**config.mk**
```make
export PLATFORM = ihp-sg13g2
export DESIGN_NAME = hilo_muldiv_ctrl
export DESIGN_NICKNAME = d
export VERILOG_FILES = /design/src/rtl/muldiv_pkg.sv /design/src/rtl/hilo_regs.sv /design/src/rtl/hilo_muldiv_ctrl.sv
export SDC_FILE = /design/constraint.sdc
export NUM_CORES = 1
export LEC_CHECK = 0
export BUFFER_PORTS_ARGS = -buffer_cell sg13g2_buf_4
export CORE_MARGIN = 18
export CORE_UTILIZATION = 45
export CTS_CLUSTER_SIZE = 5
export DETAILED_ROUTE_END_ITERATION = 8
export HOLD_SLACK_MARGIN = 0.03
export PLACE_DENSITY = 0.84
export RECOVER_POWER = 50
export SLEW_MARGIN = 30
export SYNTH_ARGS = -nofsm -noshare
export SYNTH_HDL_FRONTEND = slang
export SYNTH_SLANG_ARGS = --single-unit
```
**constraint.sdc**
```tcl
create_clock -name clk -period 1.1 [get_ports clk]
set_input_delay 0 -clock clk [delete_from_list [all_inputs] [get_ports clk]]
set_output_delay 0 -clock clk [all_outputs]
set_load 0.02 [all_outputs]
```
**src/rtl/muldiv_pkg.sv**
```systemverilog
// Shared op codes, FSM encodings and defaults for the HI/LO mul/div controller.
// MADD_MSUB_EN enables op 7 (multiply-accumulate) in hilo_muldiv_ctrl.
package muldiv_pkg;

  localparam logic [2:0] OP_NONE  = 3'd0;
  localparam logic [2:0] OP_MULT  = 3'd1;
  localparam logic [2:0] OP_MULTU = 3'd2;
  localparam logic [2:0] OP_DIV   = 3'd3;
  localparam logic [2:0] OP_DIVU  = 3'd4;
  localparam logic [2:0] OP_MTHI  = 3'd5;
  localparam logic [2:0] OP_MTLO  = 3'd6;
  localparam logic [2:0] OP_MACC  = 3'd7;

  localparam logic [1:0] S_IDLE   = 2'd0;
  localparam logic [1:0] S_BUSY   = 2'd1;
  localparam logic [1:0] S_COMMIT = 2'd2;

  localparam int DIV_LATENCY_DEF = 34;
  localparam int CNT_W_DEF       = 6;

  typedef enum logic [1:0] {
    SRC_ALU,
    SRC_RS,
    SRC_ACC
  } src_t;

endpackage

```
**src/rtl/hilo_regs.sv**
```systemverilog
// Architectural HI/LO register pair with independent
// write enables and per-register write-data source select.
module hilo_regs
  import muldiv_pkg::*;
(
  input  logic        clk,
  input  logic        rst,
  input  logic        hi_we,
  input  logic        lo_we,
  input  src_t        hi_sel,
  input  src_t        lo_sel,
  input  logic [31:0] alu_hi,
  input  logic [31:0] alu_lo,
  input  logic [31:0] rs_data,
  input  logic [31:0] acc_hi,
  input  logic [31:0] acc_lo,
  output logic [31:0] hi,
  output logic [31:0] lo
);

  logic [31:0] hi_wd;
  logic [31:0] lo_wd;

  always_comb begin
    hi_wd = alu_hi;
    unique case (hi_sel)
      SRC_RS:  hi_wd = rs_data;
      SRC_ACC: hi_wd = acc_hi;
      default: hi_wd = alu_hi;
    endcase
  end

  always_comb begin
    lo_wd = alu_lo;
    unique case (lo_sel)
      SRC_RS:  lo_wd = rs_data;
      SRC_ACC: lo_wd = acc_lo;
      default: lo_wd = alu_lo;
    endcase
  end

  always_ff @(posedge clk) begin
    if (!rst) begin
      hi <= '0;
      lo <= '0;
    end else begin
      if (hi_we) hi <= hi_wd;
      if (lo_we) lo <= lo_wd;
    end
  end

endmodule

```
**src/rtl/hilo_muldiv_ctrl.sv**
```systemverilog
// HI/LO owner: mult/mthi/mtlo commit, multi-cycle divide sequencing.
// Optional MADD/MSUB accumulate path under `define MADD_MSUB_EN.
module hilo_muldiv_ctrl
  import muldiv_pkg::*;
#(
  parameter int DIV_LATENCY = DIV_LATENCY_DEF,
  parameter int CNT_W       = CNT_W_DEF
) (
  input  logic        clk,
  input  logic        rst,
  input  logic        flush,
  input  logic        op_valid,
  input  logic [2:0]  op_code,
  input  logic        op_sub,
  input  logic        hold,
  input  logic [31:0] alu_res_lo,
  input  logic [31:0] alu_res_hi,
  input  logic [31:0] rs_data,
  output logic [31:0] hi_o,
  output logic [31:0] lo_o,
  output logic        stall_req,
  output logic        div_done
);

  logic [1:0]       state;
  logic [CNT_W-1:0] cnt;

  logic accept;
  logic commit;
  logic is_mul;
  logic is_div;
  logic is_mthi;
  logic is_mtlo;
  logic is_macc;

  logic hi_we;
  logic lo_we;
  src_t hi_sel;
  src_t lo_sel;

  logic [63:0] acc;

  assign accept = op_valid & ~hold & ~flush
                & (state == S_IDLE);
  assign commit = (state == S_COMMIT)
                & ~hold & ~flush;

  assign is_mul  = (op_code == OP_MULT)
                 | (op_code == OP_MULTU);
  assign is_div  = (op_code == OP_DIV)
                 | (op_code == OP_DIVU);
  assign is_mthi = (op_code == OP_MTHI);
  assign is_mtlo = (op_code == OP_MTLO);

`ifdef MADD_MSUB_EN
  logic [63:0] hilo;
  logic [63:0] prod;

  assign is_macc = (op_code == OP_MACC);
  assign hilo    = {hi_o, lo_o};
  assign prod    = {alu_res_hi, alu_res_lo};
  // Wraps mod 2^64 by construction of the 64-bit add/sub
  assign acc     = op_sub ? hilo - prod
                          : hilo + prod;
`else
  logic unused_sub;

  assign is_macc    = 1'b0;
  assign acc        = {hi_o, lo_o};
  assign unused_sub = op_sub;
`endif

  assign stall_req = (state == S_BUSY)
                   | ((state == S_COMMIT) & hold);
  assign div_done  = commit;

  always_comb begin
    hi_we  = 1'b0;
    lo_we  = 1'b0;
    hi_sel = SRC_ALU;
    lo_sel = SRC_ALU;
    if (commit) begin
      hi_we = 1'b1;
      lo_we = 1'b1;
    end else if (accept) begin
      unique case (1'b1)
        is_mul: begin
          hi_we = 1'b1;
          lo_we = 1'b1;
        end
        is_mthi: begin
          hi_we  = 1'b1;
          hi_sel = SRC_RS;
        end
        is_mtlo: begin
          lo_we  = 1'b1;
          lo_sel = SRC_RS;
        end
        is_macc: begin
          hi_we  = 1'b1;
          lo_we  = 1'b1;
          hi_sel = SRC_ACC;
          lo_sel = SRC_ACC;
        end
        default: ;
      endcase
    end
  end

  // Counter keeps running under hold; only the state edge waits
  always_ff @(posedge clk) begin
    if (!rst || flush) begin
      state <= S_IDLE;
      cnt   <= '0;
    end else begin
      unique case (state)
        S_IDLE: begin
          if (accept && is_div) begin
            state <= S_BUSY;
            cnt   <= CNT_W'(DIV_LATENCY - 1);
          end
        end
        S_BUSY: begin
          if (cnt != '0)
            cnt <= cnt - 1'b1;
          else if (!hold)
            state <= S_COMMIT;
        end
        S_COMMIT: begin
          if (!hold) state <= S_IDLE;
        end
        default: state <= S_IDLE;
      endcase
    end
  end

  hilo_regs u_regs (
    .clk     (clk),
    .rst     (rst),
    .hi_we   (hi_we),
    .lo_we   (lo_we),
    .hi_sel  (hi_sel),
    .lo_sel  (lo_sel),
    .alu_hi  (alu_res_hi),
    .alu_lo  (alu_res_lo),
    .rs_data (rs_data),
    .acc_hi  (acc[63:32]),
    .acc_lo  (acc[31:0]),
    .hi      (hi_o),
    .lo      (lo_o)
  );

endmodule

```
Word-level counts from Yosys, hierarchy flattened:

Index checks and enable logic that the tools add are counted.

* register bits after elaboration: 72
* bits of input ports: 105
* output and inout port bits: 66
* word-level logic and storage cells: 69

* $add $sub $neg: 1
* equality and inequality tests: 17
* multiplexer cells: 22
* bitwise logic cells: 13
* reduce and logical (&&, ||, !) cells: 12

Operator list (number)
* $pmux 32 s2: 2
* $mux 6: 2
* $pmux 6 s2: 1
* $mux 1: 11
* $mux 2: 5
* $eq 3x3->1 const B: 3
* $and 1x1->1: 6
* $eq 3x2->1 const B: 2
* $ne 2x2->1 const B: 3
* $pmux 2 s3: 1
* $reduce_bool 6->1: 1
* $sub 6x1->6 const B: 1
* $eq 2x1->1 const B: 2
* $eq 2x2->1 const B: 2
* $ne 2x1->1 const B: 2
* $not 1->1: 4
* $reduce_and 2->1: 2
* $reduce_and 4->1: 1
* $reduce_or 2->1: 2
* $eq 3x1->1 const B: 1
* $or 1x1->1: 3
* $reduce_and 3->1: 1
* $eq 1x2->1 const B: 1
* $logic_not 2->1: 1
* other kinds (5): 5

Longest topological paths before layout:

Gate-level depths: netlist (run 1).

* depth in word-level cells: 9
* mapped depth: 8
* mapped depth without buffers: 5

Hierarchy:

From an unflattened synthesis (run 1), not the netlist that was laid out.

* cell total of the unflattened synthesis: 572
* area, all modules: 9937.4 µm²

Modules (own cells, without submodules)
* hilo_regs: instances 1, cells each 499, area each 8885.1 µm², sequential area each 3135.3 µm²
* hilo_muldiv_ctrl: instances 1, cells each 73, area each 1052.3 µm², sequential area each 391.9 µm²

Worst setup path after synthesis (run 1):

No wires, ideal clock.

* path type: register to register
* start point: reg state[1]
* end point: reg u_regs.hi[0]
* setup time: 0.138 ns
* arrival time: 1.189 ns
* required time: 0.962 ns
* path slack: -0.227 ns
* stages on the path, launching flop included: 9
* path buffers: 3
* clock period less this slack: 1.327 ns
* cells stage by stage: dfrbpq_1 -> inv_1 -> nor4_1 -> nor2b_1 -> buf_1 -> and2_1 -> buf_4 -> buf_8 -> a221oi_1

* longest elaborated chain between the ends: 7
* elaborated cells on any way between the ends: 14
* classes of those cells: 3 x eq/ne; 5 x mux; 4 x bitwise; 2 x reduce/logical

RTL lines
* start: declaration: RTL line hilo_muldiv_ctrl.sv:25 `logic [1:0] state;`
* start signal: assignment: RTL line hilo_muldiv_ctrl.sv:113 `state <= S_IDLE;`
* start signal: assignment: RTL line hilo_muldiv_ctrl.sv:119 `state <= S_BUSY;`
* start signal: assignment: RTL line hilo_muldiv_ctrl.sv:127 `state <= S_COMMIT;`
* $eq 2x2->1 (*): RTL line hilo_muldiv_ctrl.sv:45 `assign commit = (state == S_COMMIT)`
* $and 1x1->1 (*) (2 in a row): RTL line hilo_muldiv_ctrl.sv:46 `& ~hold & ~flush;`
* named net div_done: RTL line hilo_muldiv_ctrl.sv:22 `output logic div_done`
* $mux 1: RTL line hilo_muldiv_ctrl.sv:82 `if (commit) begin`
* $eq 1x2->1: RTL line hilo_regs.sv:26 `unique case (hi_sel)`
* $not 1->1 (no line)
* $reduce_and 2->1 (no line)
* end signal: assignment: RTL line hilo_regs.sv:47 `if (hi_we) hi <= hi_wd;`
* end: declaration: RTL line hilo_regs.sv:17 `output logic [31:0] hi,`

Mark *: on every way through the listed nets, which the timed path passes. The rest lies on a longest branch.
A chain may end at the register's enable or synchronous reset.

Worst setup path in the final report (run 1):

* start point: reg state[1]
* end point: reg u_regs.hi[14]

* longest elaborated chain between the ends: 7
* elaborated cells on any way between the ends: 14
* classes of those cells: 3 x eq/ne; 5 x mux; 4 x bitwise; 2 x reduce/logical

RTL lines (RTL line)
* $eq 2x2->1 or $logic_not 2->1 (tied branches): hilo_muldiv_ctrl.sv:45, hilo_muldiv_ctrl.sv:44
* $and 1x1->1 (on tied branches): hilo_muldiv_ctrl.sv:46, hilo_muldiv_ctrl.sv:44
* $and 1x1->1 or $mux 1 (tied branches): hilo_muldiv_ctrl.sv:46, hilo_muldiv_ctrl.sv:85
* $mux 1: hilo_muldiv_ctrl.sv:82
* $eq 1x2->1: hilo_regs.sv:26
* $not 1->1 (no line)
* $reduce_and 2->1 (no line)

Several ways; a longest one is shown, not always the timed one.

==> results of run 1 <==
==> kinds of logic after synthesis <==
| logic type | Yosys count | share of synthesized area (%) |
|---|---|---|
| buffers and inverters | 102 | 10.34 |
| DFF | 72 | 53.45 |
| other | 1 | 0.1100 |
| and+or+nand+nor | 73 | 9.596 |
| AOI/OAI and AO/OA | 172 | 26.29 |
| xor gates and xnor gates | 1 | 0.2200 |
==> cell type report <==
type | instances | area, um2
Sequential cell | 72 | 3529
Multi-Input combinational cell | 246 | 2533
Fill cell | 402 | 1653
Timing Repair Buffer | 349 | 5024
Clock inverter | 8 | 43.55
Tie cell | 72 | 522.5
Clock buffer | 24 | 442.7
Inverter | 68 | 370.1
==> registers in the layout, summed over array words and instances, names as in the netlist <==
| name | flops |
|---|---|
| u_regs.lo | 32 |
| u_regs.hi | 32 |
| cnt | 6 |
| state | 2 |
==> worst reg2reg max path, delay by kind of cell (launching register included) <==
family / cells / stage delay (ns)
AO/OA/AOI/OAI: 1 / 0.18
buffers and inverters: 4 / 0.38
flip-flops: 1 / 0.19
AND/OR/NAND/NOR: 3 / 0.34
==> Yosys cell counts <==
library cell     number  area share, %
sg13g2_dfrbpq_1      72             53
sg13g2_a21oi_1       71            9.8
sg13g2_o21ai_1       69            9.5
sg13g2_inv_1         68            5.6
sg13g2_nand2_1       37            4.1
sg13g2_a221oi_1      32            7.0
sg13g2_buf_1         25            2.7
sg13g2_nand3_1        6           0.82
sg13g2_buf_2          5           0.69
sg13g2_nand2b_1       4           0.55
sg13g2_nand3b_1       4           0.77
sg13g2_nor2_1         4           0.44
sg13g2_nor2b_1        4           0.55
sg13g2_and2_1         3           0.41
sg13g2_buf_8          3            1.1
sg13g2_and3_1         2           0.38
sg13g2_nand4_1        2           0.33
sg13g2_nor3_1         2           0.27
sg13g2_nor4_1         2           0.33
sg13g2_buf_4          1           0.22
sg13g2_nor4_2         1           0.33
sg13g2_or2_1          1           0.14
sg13g2_or3_1          1           0.19
sg13g2_tiehi          1           0.11
sg13g2_xor2_1         1           0.22
==> timing repair <==
item,in CTS,in global routing
pin swaps,17,18
setup buffers,8,13
hold buffers,99,0
gates resized for setup,43,20
setup endpoints to repair,62,72
hold endpoints to repair,71,0
==> report_power, final <==
group          internal, mW  switching (mW)
Clock                  1.19           0.797
Combinational         0.503           0.345
Sequential             3.63          0.0291
==> per-layer routing <==
metal   up-vias  track usage, %
Metal3      301           17.42
Metal2     2259           36.95
Metal5        -               0
Metal1     2261               -
Metal4        2           1.375
==> stage by stage <==
stage	cells	power, mW
3_3_place_gp	688	4.254
5_1_grt	839	6.708
3_5_place_dp	688	4.270
6_report	839	6.496
2_1_floorplan	492	3.888
4_1_cts	826	6.467
==> worst min-delay path by stage <==
stage	from	endpoint	slack (ns)	cells past startpoint
detailed placement	alu_res_lo[25]	u_regs.lo[25]	0.17	3
CTS	op_code[2]	u_regs.lo[13]	0.06	5
floorplan	hold	div_done	0.05	1
global placement	alu_res_lo[27]	u_regs.lo[27]	0.17	3
global route	op_code[2]	u_regs.lo[16]	0.07	5
finish	op_code[2]	u_regs.lo[18]	0.08	5
==> layout by cell type (no fill, tap or decap), types with 2 or more instances in the layout <==
master / synthesis / layout
sg13g2_nor2b_1: 4 / 3
sg13g2_inv_1: 68 / 76
sg13g2_buf_16: 0 / 3
sg13g2_a221oi_1: 32 / 32
sg13g2_a21oi_1: 71 / 58
sg13g2_tiehi: 1 / 72
sg13g2_a21oi_2: 0 / 13
sg13g2_nand2_2: 0 / 16
sg13g2_buf_1: 25 / 74
sg13g2_buf_2: 5 / 10
sg13g2_nand3_1: 6 / 6
sg13g2_buf_4: 1 / 146
sg13g2_nand2b_1: 4 / 3
sg13g2_nand2_1: 37 / 21
sg13g2_nor4_2: 1 / 2
sg13g2_dlygate4sd3_1: 0 / 99
sg13g2_dfrbpq_1: 72 / 71
sg13g2_buf_8: 3 / 41
sg13g2_nand4_1: 2 / 2
sg13g2_nor3_1: 2 / 2
sg13g2_nor2_1: 4 / 4
sg13g2_and2_1: 3 / 2
sg13g2_nand3b_1: 4 / 4
sg13g2_o21ai_1: 69 / 69
==> metrics.md, run 1 <==
| Metric | Value |
|---|---|
| Achievable clock frequency | `796.1 MHz` |
| Seq/Total Area, Yosys | `between 50% and 60%` |
| Final nets | `slightly above 900` |
| Die outline width | `between 150 and 200 um` |
| Effective utilization at floorplan | `a little under half` |
| DIE HEIGHT | `between 150 and 200 um` |
| Congestion Overflow GR | `0` |
| Design Area, Final | `around 12,000 um2` |
| Synth Area per Inst | `approximately 16 um2` |
| Worst-case vdd ir drop | `between 0.007 and 0.008 V` |
| Synth Cell Area | `~6600 um2` |
| Final critical-path setup slack | `-0.1561 ns` |
| Length of the first detailed-routing pass in iterations | `5` |
| Min Hold Slack | `around 0.078 ns` |
| Metal2 routed wirelength after detailed routing | `about 13,000 um` |
| Largest delay share family, worst path | `buffers and inverters` |
| Number of buffers inserted during clock tree synthesis | `17` |
| Number of pins with negative max-slew slack in the final report | `0` |
| Number of placed I/O pins | `171` |
| Total Metal3 wirelength after detailed routing | `9052 um` |
| Origin of the worst setup path | `state[1]` |
| Crit. path cell count | `8` |
| Routed vias | `4,823` |
| First-iteration detailed-routing DRC count | `between 400 and 500` |
| Period Utilization, post-route | `114.2%` |
| Final core utilization | `88.29%` |
| Number of different library cells in the post-synthesis netlist | `25` |
| Critical path buffer and inverter count | `4` |
| # diodes | `0` |
| Setup Viol. Count Final | `67` |
| RSZ-0062 raised after global routing | `yes` |
| Via count of the first global-routing pass | `between 4,000 and 5,000` |
| Number of max-fanout violations in the final report | `1` |
| Number of instances in the synthesized netlist | `421` |
| Count of warnings emitted by yosys | `1` |
| Insertion delay to the later sink of the worst-skew pair | `0.34 ns` |
| Number of rows in the core area | `31` |
| Actual transition at the worst max-transition pin | `0.2201 ns` |
| Total number of clock tree sinks | `72` |
| Type of the tightest min-delay check | `in -> reg` |
| Worst reg-to-reg path cell count | `8` |
| Layout Area Growth over Synthesis | `88.89%` |
| Port Buffer Count | `about 170` |
| Post-DR vias/cell | `about 5.7` |
| Crit-path max cell delay | `about 0.19 ns` |
| Crit path max fanout | `7` |
| TAP cells | `0` |
| Slowest stage cell, crit path | `sg13g2_dfrbpq_2` |
| FF-to-FF setup slack | `-0.16 ns` |
| Critical path launch point type | `flop` |
| First-pass GRT wire length | `35,780 um` |
| Hold Violations, Final | `0` |
| Buffer cell driving the clock tree root | `sg13g2_buf_4` |
| Launching point of the worst reg2reg path | `state[1]` |
| Crit path capture | `u_regs.hi[14]` |
| Arrival time of data at the critical path endpoint | `1.43 ns` |
| Number of flip-flops and latches in the synthesized netlist | `between 70 and 80` |
| Total wirelength of the detailed-routed design | `24,210 um` |
| Count of nets left with antenna violations after detail routing | `0` |
| Max-cap violations | `0` |
| Clock tree from TritonCTS | `done` |
| Placed Instance Area | `about 10,000 um2` |
| Power per cell area | `about 520 nW/um2` |
| Reg-to-Reg End | `u_regs.hi[14]` |
| Clk buf depth | `2` |
| Top layer in use | `Metal5` |
| Wire per inst | `between 20 and 30 um` |
| Routed wire length on Metal4 | `about 2200 um` |
| Worst setup skew after layout | `approximately 0.0067 ns` |
| Critical path endpoint category | `flop` |
| Worst-case headroom to the max-slew limit | `91.22%` |
| Die ar. | `between 20,000 and 25,000 um2` |
| Critical Path, Cell by Cell | `buf_1, inv_1, nor4_2, buf_2, nor2b_2, and2_2, buf_8, a221oi_1` |
| Proportion of layout cells with a drive suffix above 1 | `roughly 28%` |
| Outcome | `complete, but fails checks` |
| Setup TNS after final layout | `-5.243 ns` |
| Failing checks | `fanout limit, setup timing` |
| Static leakage | `about 260 nW` |
| Remaining routing DRC violations | `0` |
| GPL Wtd Cong | `roughly 0.57` |
| Final Critical Period | `about 1.3 ns` |
| CTS H-Tree Depth | `4` |
| Half-perimeter wire length after placement | `approximately 15,000 um` |
| Core Footprint | `14,120 um2` |
| Clock-pin slew on the worst setup and hold paths | `about 0.040 ns` |
| Worst Setup Slack post-DPL | `-0.09551 ns` |
| All-layer global routing usage | `about an eighth` |
| Worst EP required | `approximately 1.3 ns` |
| Initial antenna violation count | `0` |
| Class of the most critical setup path | `reg -> reg` |
| Largest net degree at the start of global routing | `17` |
Power figures use the tool's default switching activity.
==> inputs of run 2 (changes only) <==
--- a/config.mk
+++ b/config.mk
@@ -6,6 +6,7 @@
 export NUM_CORES = 1
 export LEC_CHECK = 0
 export BUFFER_PORTS_ARGS = -buffer_cell sg13g2_buf_4
+export CORE_ASPECT_RATIO = 1.4
 export CORE_MARGIN = 18
 export CORE_UTILIZATION = 45
 export CTS_CLUSTER_SIZE = 5
==> run 2 against run 1 <==
The flow still finishes with violations (fanout limit, setup timing). Sequential power about the same. Setup slack worse by 0.18 ns. Global-route usage up 2.0 points. Die area up 0.50%. Flip-flop and latch count unchanged. Cell area up 5.5%. Clock power up 66%. Non-clock buffer count up 3. Count of clock-buffer cells in the layout unchanged. Via count up 13%.
==> metrics.md, run 2 (synthesis results as in run 1) <==
| Metric | Value |
|---|---|
| Worst-case headroom to the max-slew limit | `around nine tenths` |
| CTS H-Tree Depth | `4` |
| Die ar. | `~25,000 um2` |
| Wire per inst | `37.39 um` |
| Routed wire length on Metal4 | `just over 5000 um` |
| Total number of clock tree sinks | `between 70 and 80` |
| Die outline width | `around 140 um` |
| Static leakage | `between 200 and 300 nW` |
| # diodes | `0` |
| Total wirelength of the detailed-routed design | `around 31,000 um` |
| Number of buffers inserted during clock tree synthesis | `17` |
| Number of max-fanout violations in the final report | `1` |
| Largest registers | `u_regs.hi x32, u_regs.lo x32, cnt x6` |
| Max-cap violations | `0` |
| Arrival time of data at the critical path endpoint | `~1.6 ns` |
| Largest delay share family, worst path | `simple AND/OR/NAND/NOR gates` |
| Layout Area Growth over Synthesis | `99.31%` |
| RSZ-0062 raised after global routing | `yes` |
| Worst EP required | `between 1 and 1.5 ns` |
| Crit path max fanout | `7` |
| Effective utilization at floorplan | `between 40 and 50%` |
| Commonest cells after routing, fill and taps aside | `144 x sg13g2_buf_4, 100 x sg13g2_dlygate4sd3_1, 76 x sg13g2_inv_1` |
| Number of placed I/O pins | `roughly 170` |
| Remaining routing DRC violations | `0` |
| Type of the tightest min-delay check | `in -> reg` |
| Critical path buffer and inverter count | `3` |
| Final critical-path setup slack | `-0.3327 ns` |
| Final nets | `around 930` |
| Post-placement cell count | `just under 700` |
| Outcome | `complete, but fails checks` |
| First-iteration detailed-routing DRC count | `approximately 630` |
| Final std cells w/o fill | `approximately 840` |
| Count of nets left with antenna violations after detail routing | `0` |
| Length of the first detailed-routing pass in iterations | `5` |
| Final Critical Period | `1.433 ns` |
| Achievable clock frequency | `between 600 and 700 MHz` |
| First-pass GRT wire length | `between 40,000 and 50,000 um` |
| Critical Path, Cell by Cell | `nor4_2, and2_2, nand4_1, and2_2, buf_8, buf_1, buf_8, a221oi_1` |
| Port Buffer Count | `~170` |
| Total Metal3 wirelength after detailed routing | `about 10,000 um` |
| Critical path launch point type | `flop` |
| Post-DR vias/cell | `6.489` |
| Number of rows in the core area | `37` |
| Largest net degree at the start of global routing | `17` |
| Routed vias | `about 5,500` |
| Worst-case vdd ir drop | `around 0.0064 V` |
| Actual transition at the worst max-transition pin | `0.2407 ns` |
| Hold Violations, Final | `0` |
| Failing checks | `fanout limit, setup timing` |
| Via count of the first global-routing pass | `4,974` |
| Proportion of layout cells with a drive suffix above 1 | `approximately 33%` |
| Critical path endpoint category | `flop` |
| Congestion Overflow GR | `0` |
| Core Footprint | `14,230 um2` |
| DIE HEIGHT | `around 180 um` |
| Metal2 routed wirelength after detailed routing | `approximately 16,000 um` |
| Buffer cell driving the clock tree root | `sg13g2_buf_8` |
| All-layer global routing usage | `15.36%` |
| Worst setup skew after layout | `between 0.003 and 0.004 ns` |
| Clk buf depth | `2` |
| Crit-path max cell delay | `about 0.2 ns` |
| Clock tree from TritonCTS | `done` |
| Class of the most critical setup path | `reg -> reg` |
| Half-perimeter wire length after placement | `between 15,000 and 20,000 um` |
| Clock-pin slew on the worst setup and hold paths | `0.03 ns` |
| Power per cell area | `approximately 600 nW/um2` |
| Insertion delay to the later sink of the worst-skew pair | `between 0.2 and 0.3 ns` |
| Period Utilization, post-route | `130.2%` |
| Initial antenna violation count | `0` |
| Leading cell type in the layout, fill and taps excluded | `sg13g2_buf_4` |
| Setup Viol. Count Final | `66` |
| TAP cells | `0` |
| Post-route total power | `between 7 and 8 mW` |
| Slowest stage cell, crit path | `sg13g2_dfrbpq_2` |
| GPL Wtd Cong | `approximately 0.58` |
| Number of pins with negative max-slew slack in the final report | `0` |
==> run 2: changes by cell type in the layout (fill, tap and decap cells not counted), sizes merged <==
cell / before / now
buf: 274 / 276
dlygate4sd3: 99 / 100
==> run 2: power by group <==
| part | switching, mW | internal [mW] |
|---|---|---|
| sequential | 0.0330 | 3.64 |
| combinational | 0.421 | 0.520 |
| clock | 1.04 | 2.27 |
==> run 2: cell type report <==
cell class / instances / area [um2]
Multi-Input combinational cell: 246 / 2711
Clock inverter: 8 / 43.55
Inverter: 68 / 370.1
Timing Repair Buffer: 352 / 5176
Fill cell: 298 / 1080
Sequential cell: 72 / 3529
Clock buffer: 24 / 800.2
Tie cell: 72 / 522.5
==> run 2: through the flow <==
stage	hold slack, ns	utilization (%)	TNS (ns)	setup WS (ns)	instance area, um2
final	0.1274	92.41	-12.37	-0.3327	13150
after global routing	0.1268	92.41	-16.62	-0.4279	13150
after CTS	0.09805	92.07	-3.686	-0.1105	13100
after detailed placement	0.1714	70.50	-3.473	-0.1116	10030
after global placement	0.1689	70.50	-1.121	-0.03961	10030
after floorplan	0.04612	-	-0.8338	-0.02779	7127
==> run 2: repair_timing <==
action                                 in CTS  in global routing
setup endpoints to repair                  62                 73
setup buffers                               7                 17
gates resized for setup                    83                 34
pin swaps                                  29                 21
hold buffers                              100                  0
endpoints found under the hold margin      71                  0
==> run 2: final timing paths <==
check                  endpoint          from  slack (ns)  cells after the start
hold reg to reg    u_regs.hi[4]  u_regs.hi[4]        0.30                      2
setup / recovery  u_regs.hi[27]      state[1]       -0.33                      8
hold / removal    u_regs.lo[13]    op_code[2]        0.13                      5
setup reg to reg  u_regs.hi[27]      state[1]       -0.33                      8
==> run 2: metal layers <==
| layer | vias up | part of all wire (%) | track usage [%] |
|---|---|---|---|
| Metal1 | 2273 | - | - |
| Metal4 | 6 | 16 | 3.205 |
| Metal5 | - | 0.070 | 0 |
| Metal2 | 2650 | 51 | 46.83 |
| Metal3 | 535 | 32 | 16.39 |
==> run 2: worst reg2reg max path: stages, from the launching register on <==
cell	delay, ns
sg13g2_dfrbpq_2	0.20
sg13g2_nor4_2	0.16
sg13g2_and2_2	0.16
sg13g2_nand4_1	0.15
sg13g2_and2_2	0.16
sg13g2_buf_8	0.09
sg13g2_buf_1	0.09
sg13g2_buf_8	0.08
sg13g2_a221oi_1	0.18
==> inputs of run 3 (changes only) <==
--- a/config.mk
+++ b/config.mk
@@ -14,6 +14,7 @@
 export HOLD_SLACK_MARGIN = 0.03
 export PLACE_DENSITY = 0.84
 export RECOVER_POWER = 50
+export SETUP_SLACK_MARGIN = 0.02
 export SLEW_MARGIN = 30
 export SYNTH_ARGS = -nofsm -noshare
 export SYNTH_HDL_FRONTEND = slang
==> run 3 against run 2 <==
Cell count is 0.24% lower. The flow still finishes with violations (fanout limit, setup timing). First-iteration DRC count is 22% higher. Sequential share of layout area is 0.13 points higher. Power is 0.10% lower. Clock skew is 0.0015 ns higher. Setup slack worse by 0.071 ns. Critical path type unchanged. Register-to-register slack worse by 0.07 ns. Via count is 2.8% higher. Highest routed layer unchanged. Largest cell class unchanged. Cell area is 0.50% lower. Critical path depth is 1 lower.
==> metrics.md, run 3 (synthesis results as in run 1) <==
| Metric | Value |
|---|---|
| Type of the tightest min-delay check | `in -> reg` |
| Reg-to-Reg End | `u_regs.hi[2]` |
| Length of the first detailed-routing pass in iterations | `5` |
| CTS H-Tree Depth | `4` |
| Worst setup skew after layout | `between 0.005 and 0.006 ns` |
| Worst-case headroom to the max-slew limit | `about nine tenths` |
| Worst-case vdd ir drop | `~0.0086 V` |
| Static leakage | `approximately 260 nW` |
| Routed vias | `between 5,000 and 6,000` |
| Hold Violations, Final | `0` |
| Placed Instance Area | `approximately 10,000 um2` |
| GPL Wtd Cong | `around 0.58` |
| Die outline width | `approximately 140 um` |
| Number of pins with negative max-slew slack in the final report | `0` |
| Max-cap violations | `0` |
| Critical path launch point type | `flop` |
| Worst Setup Slack post-DPL | `-0.1116 ns` |
| Half-perimeter wire length after placement | `approximately 16,000 um` |
| Via count of the first global-routing pass | `roughly 5,000` |
| Commonest cells after routing, fill and taps aside | `144 x sg13g2_buf_4, 100 x sg13g2_dlygate4sd3_1, 75 x sg13g2_inv_1` |
| Crit path capture | `u_regs.hi[2]` |
| Clk buf depth | `2` |
| Initial antenna violation count | `0` |
| FF-to-FF setup slack | `-0.40 ns` |
| Power per cell area | `between 600 and 700 nW/um2` |
| Leading cell type in the layout, fill and taps excluded | `sg13g2_buf_4` |
| Proportion of layout cells with a drive suffix above 1 | `about a third` |
| Setup Viol. Count Final | `66` |
| Final Critical Period | `approximately 1.5 ns` |
| Post-DR vias/cell | `6.689` |
| Total wirelength of the detailed-routed design | `about 32,000 um` |
| Number of buffers inserted during clock tree synthesis | `17` |
| RSZ-0062 raised after global routing | `yes` |
| Wire per inst | `~38 um` |
| Outcome | `complete, but fails checks` |
| Final nets | `932` |
| Die ar. | `between 20,000 and 25,000 um2` |
| All-layer global routing usage | `between 10% and 20%` |
| TAP cells | `0` |
| # diodes | `0` |
| Final critical-path setup slack | `-0.4033 ns` |
| DIE HEIGHT | `179.3 um` |
| Buffer cell driving the clock tree root | `sg13g2_buf_8` |
| Worst EP required | `roughly 1.2 ns` |
| Launching point of the worst reg2reg path | `state[1]` |
| Class of the most critical setup path | `reg -> reg` |
| Final core utilization | `between 90% and 100%` |
| Number of rows in the core area | `37` |
| Clock-pin slew on the worst setup and hold paths | `around 0.030 ns` |
| Effective utilization at floorplan | `between 40% and 50%` |
| Failing checks | `fanout limit, setup timing` |
| Actual transition at the worst max-transition pin | `around 0.26 ns` |
| Port Buffer Count | `~170` |
| Achievable clock frequency | `665.2 MHz` |
| First-iteration detailed-routing DRC count | `slightly below 800` |
| Origin of the worst setup path | `state[1]` |
| Total number of clock tree sinks | `between 70 and 80` |
| Crit path max fanout | `7` |
| Worst reg-to-reg path cell count | `7` |
| Clock tree from TritonCTS | `done` |
| Insertion delay to the later sink of the worst-skew pair | `0.30 ns` |
| Design Area, Final | `roughly 13,000 um2` |
| Remaining routing DRC violations | `0` |
| Number of max-fanout violations in the final report | `1` |
| Count of nets left with antenna violations after detail routing | `0` |
| Congestion Overflow GR | `0` |
| Number of placed I/O pins | `around 170` |
| Largest registers | `u_regs.hi x32, u_regs.lo x32, cnt x6` |
| Arrival time of data at the critical path endpoint | `~1.6 ns` |
| Largest net degree at the start of global routing | `17` |
| First-pass GRT wire length | `approximately 40,000 um` |
| Critical path endpoint category | `flop` |
| Layout Area Growth over Synthesis | `98.32%` |
| Period Utilization, post-route | `136.7%` |
| Core Footprint | `~14,000 um2` |
[run 3: report_power, final]
group	internal, mW	total, mW	switching, mW
Clock	2.27	3.31	1.04
Sequential	3.64	3.67	0.0335
Combinational	0.517	0.937	0.420
[run 3: worst min path at each step]
stage	from	depth (start not counted)	to
2_1_floorplan	hold	1	div_done
3_3_place_gp	alu_res_lo[6]	3	u_regs.lo[6]
3_5_place_dp	alu_res_lo[21]	3	u_regs.lo[21]
4_1_cts	op_code[2]	5	u_regs.lo[16]
5_1_grt	op_code[1]	5	cnt[5]
6_report	op_code[1]	5	cnt[5]
[run 3: worst max-delay path, cell delays in order, from the launching register on]
cell and delay, ns:
sg13g2_dfrbpq_2 0.19, sg13g2_nor4_2 0.17, sg13g2_and2_1 0.17, sg13g2_nand4_1 0.21, sg13g2_and2_2 0.18, sg13g2_buf_8 0.10
sg13g2_buf_4 0.09, sg13g2_a221oi_1 0.22
[run 3: per-stage QoR]
stage               instances  hold WS, ns  setup TNS [ns]  total power [mW]
global placement          692       0.1689          -1.121             4.253
global route              840       0.1392          -20.83             8.065
finish                    840       0.1207          -16.98             7.916
floorplan                 492      0.04612         -0.8338             3.888
CTS                       831      0.09805          -3.680             7.751
detailed placement        692       0.1714          -3.473             4.267
[run 3: layout make-up]
cell class	count	area [um2]
Inverter	68	372.0
Fill cell	310	1145
Multi-Input combinational cell	246	2680
Timing Repair Buffer	350	5140
Clock buffer	24	800.2
Tie cell	72	522.5
Sequential cell	72	3529
Clock inverter	8	43.55
[run 3: timing repair]
| action | in CTS | in global routing |
|---|---|---|
| hold endpoints to repair | 71 | 0 |
| setup buffers | 7 | 13 |
| pin swaps | 29 | 20 |
| gates resized for setup | 84 | 24 |
| endpoints found under the setup margin | 62 | 73 |
| hold buffers | 100 | 0 |
[run 3: metal layers]
metal	wire [um]	vias up	track usage [%]
Metal1	-	2268	-
Metal2	16510	2745	47.53
Metal3	10160	589	16.47
Metal4	5043	17	3.378
Metal5	77	-	0
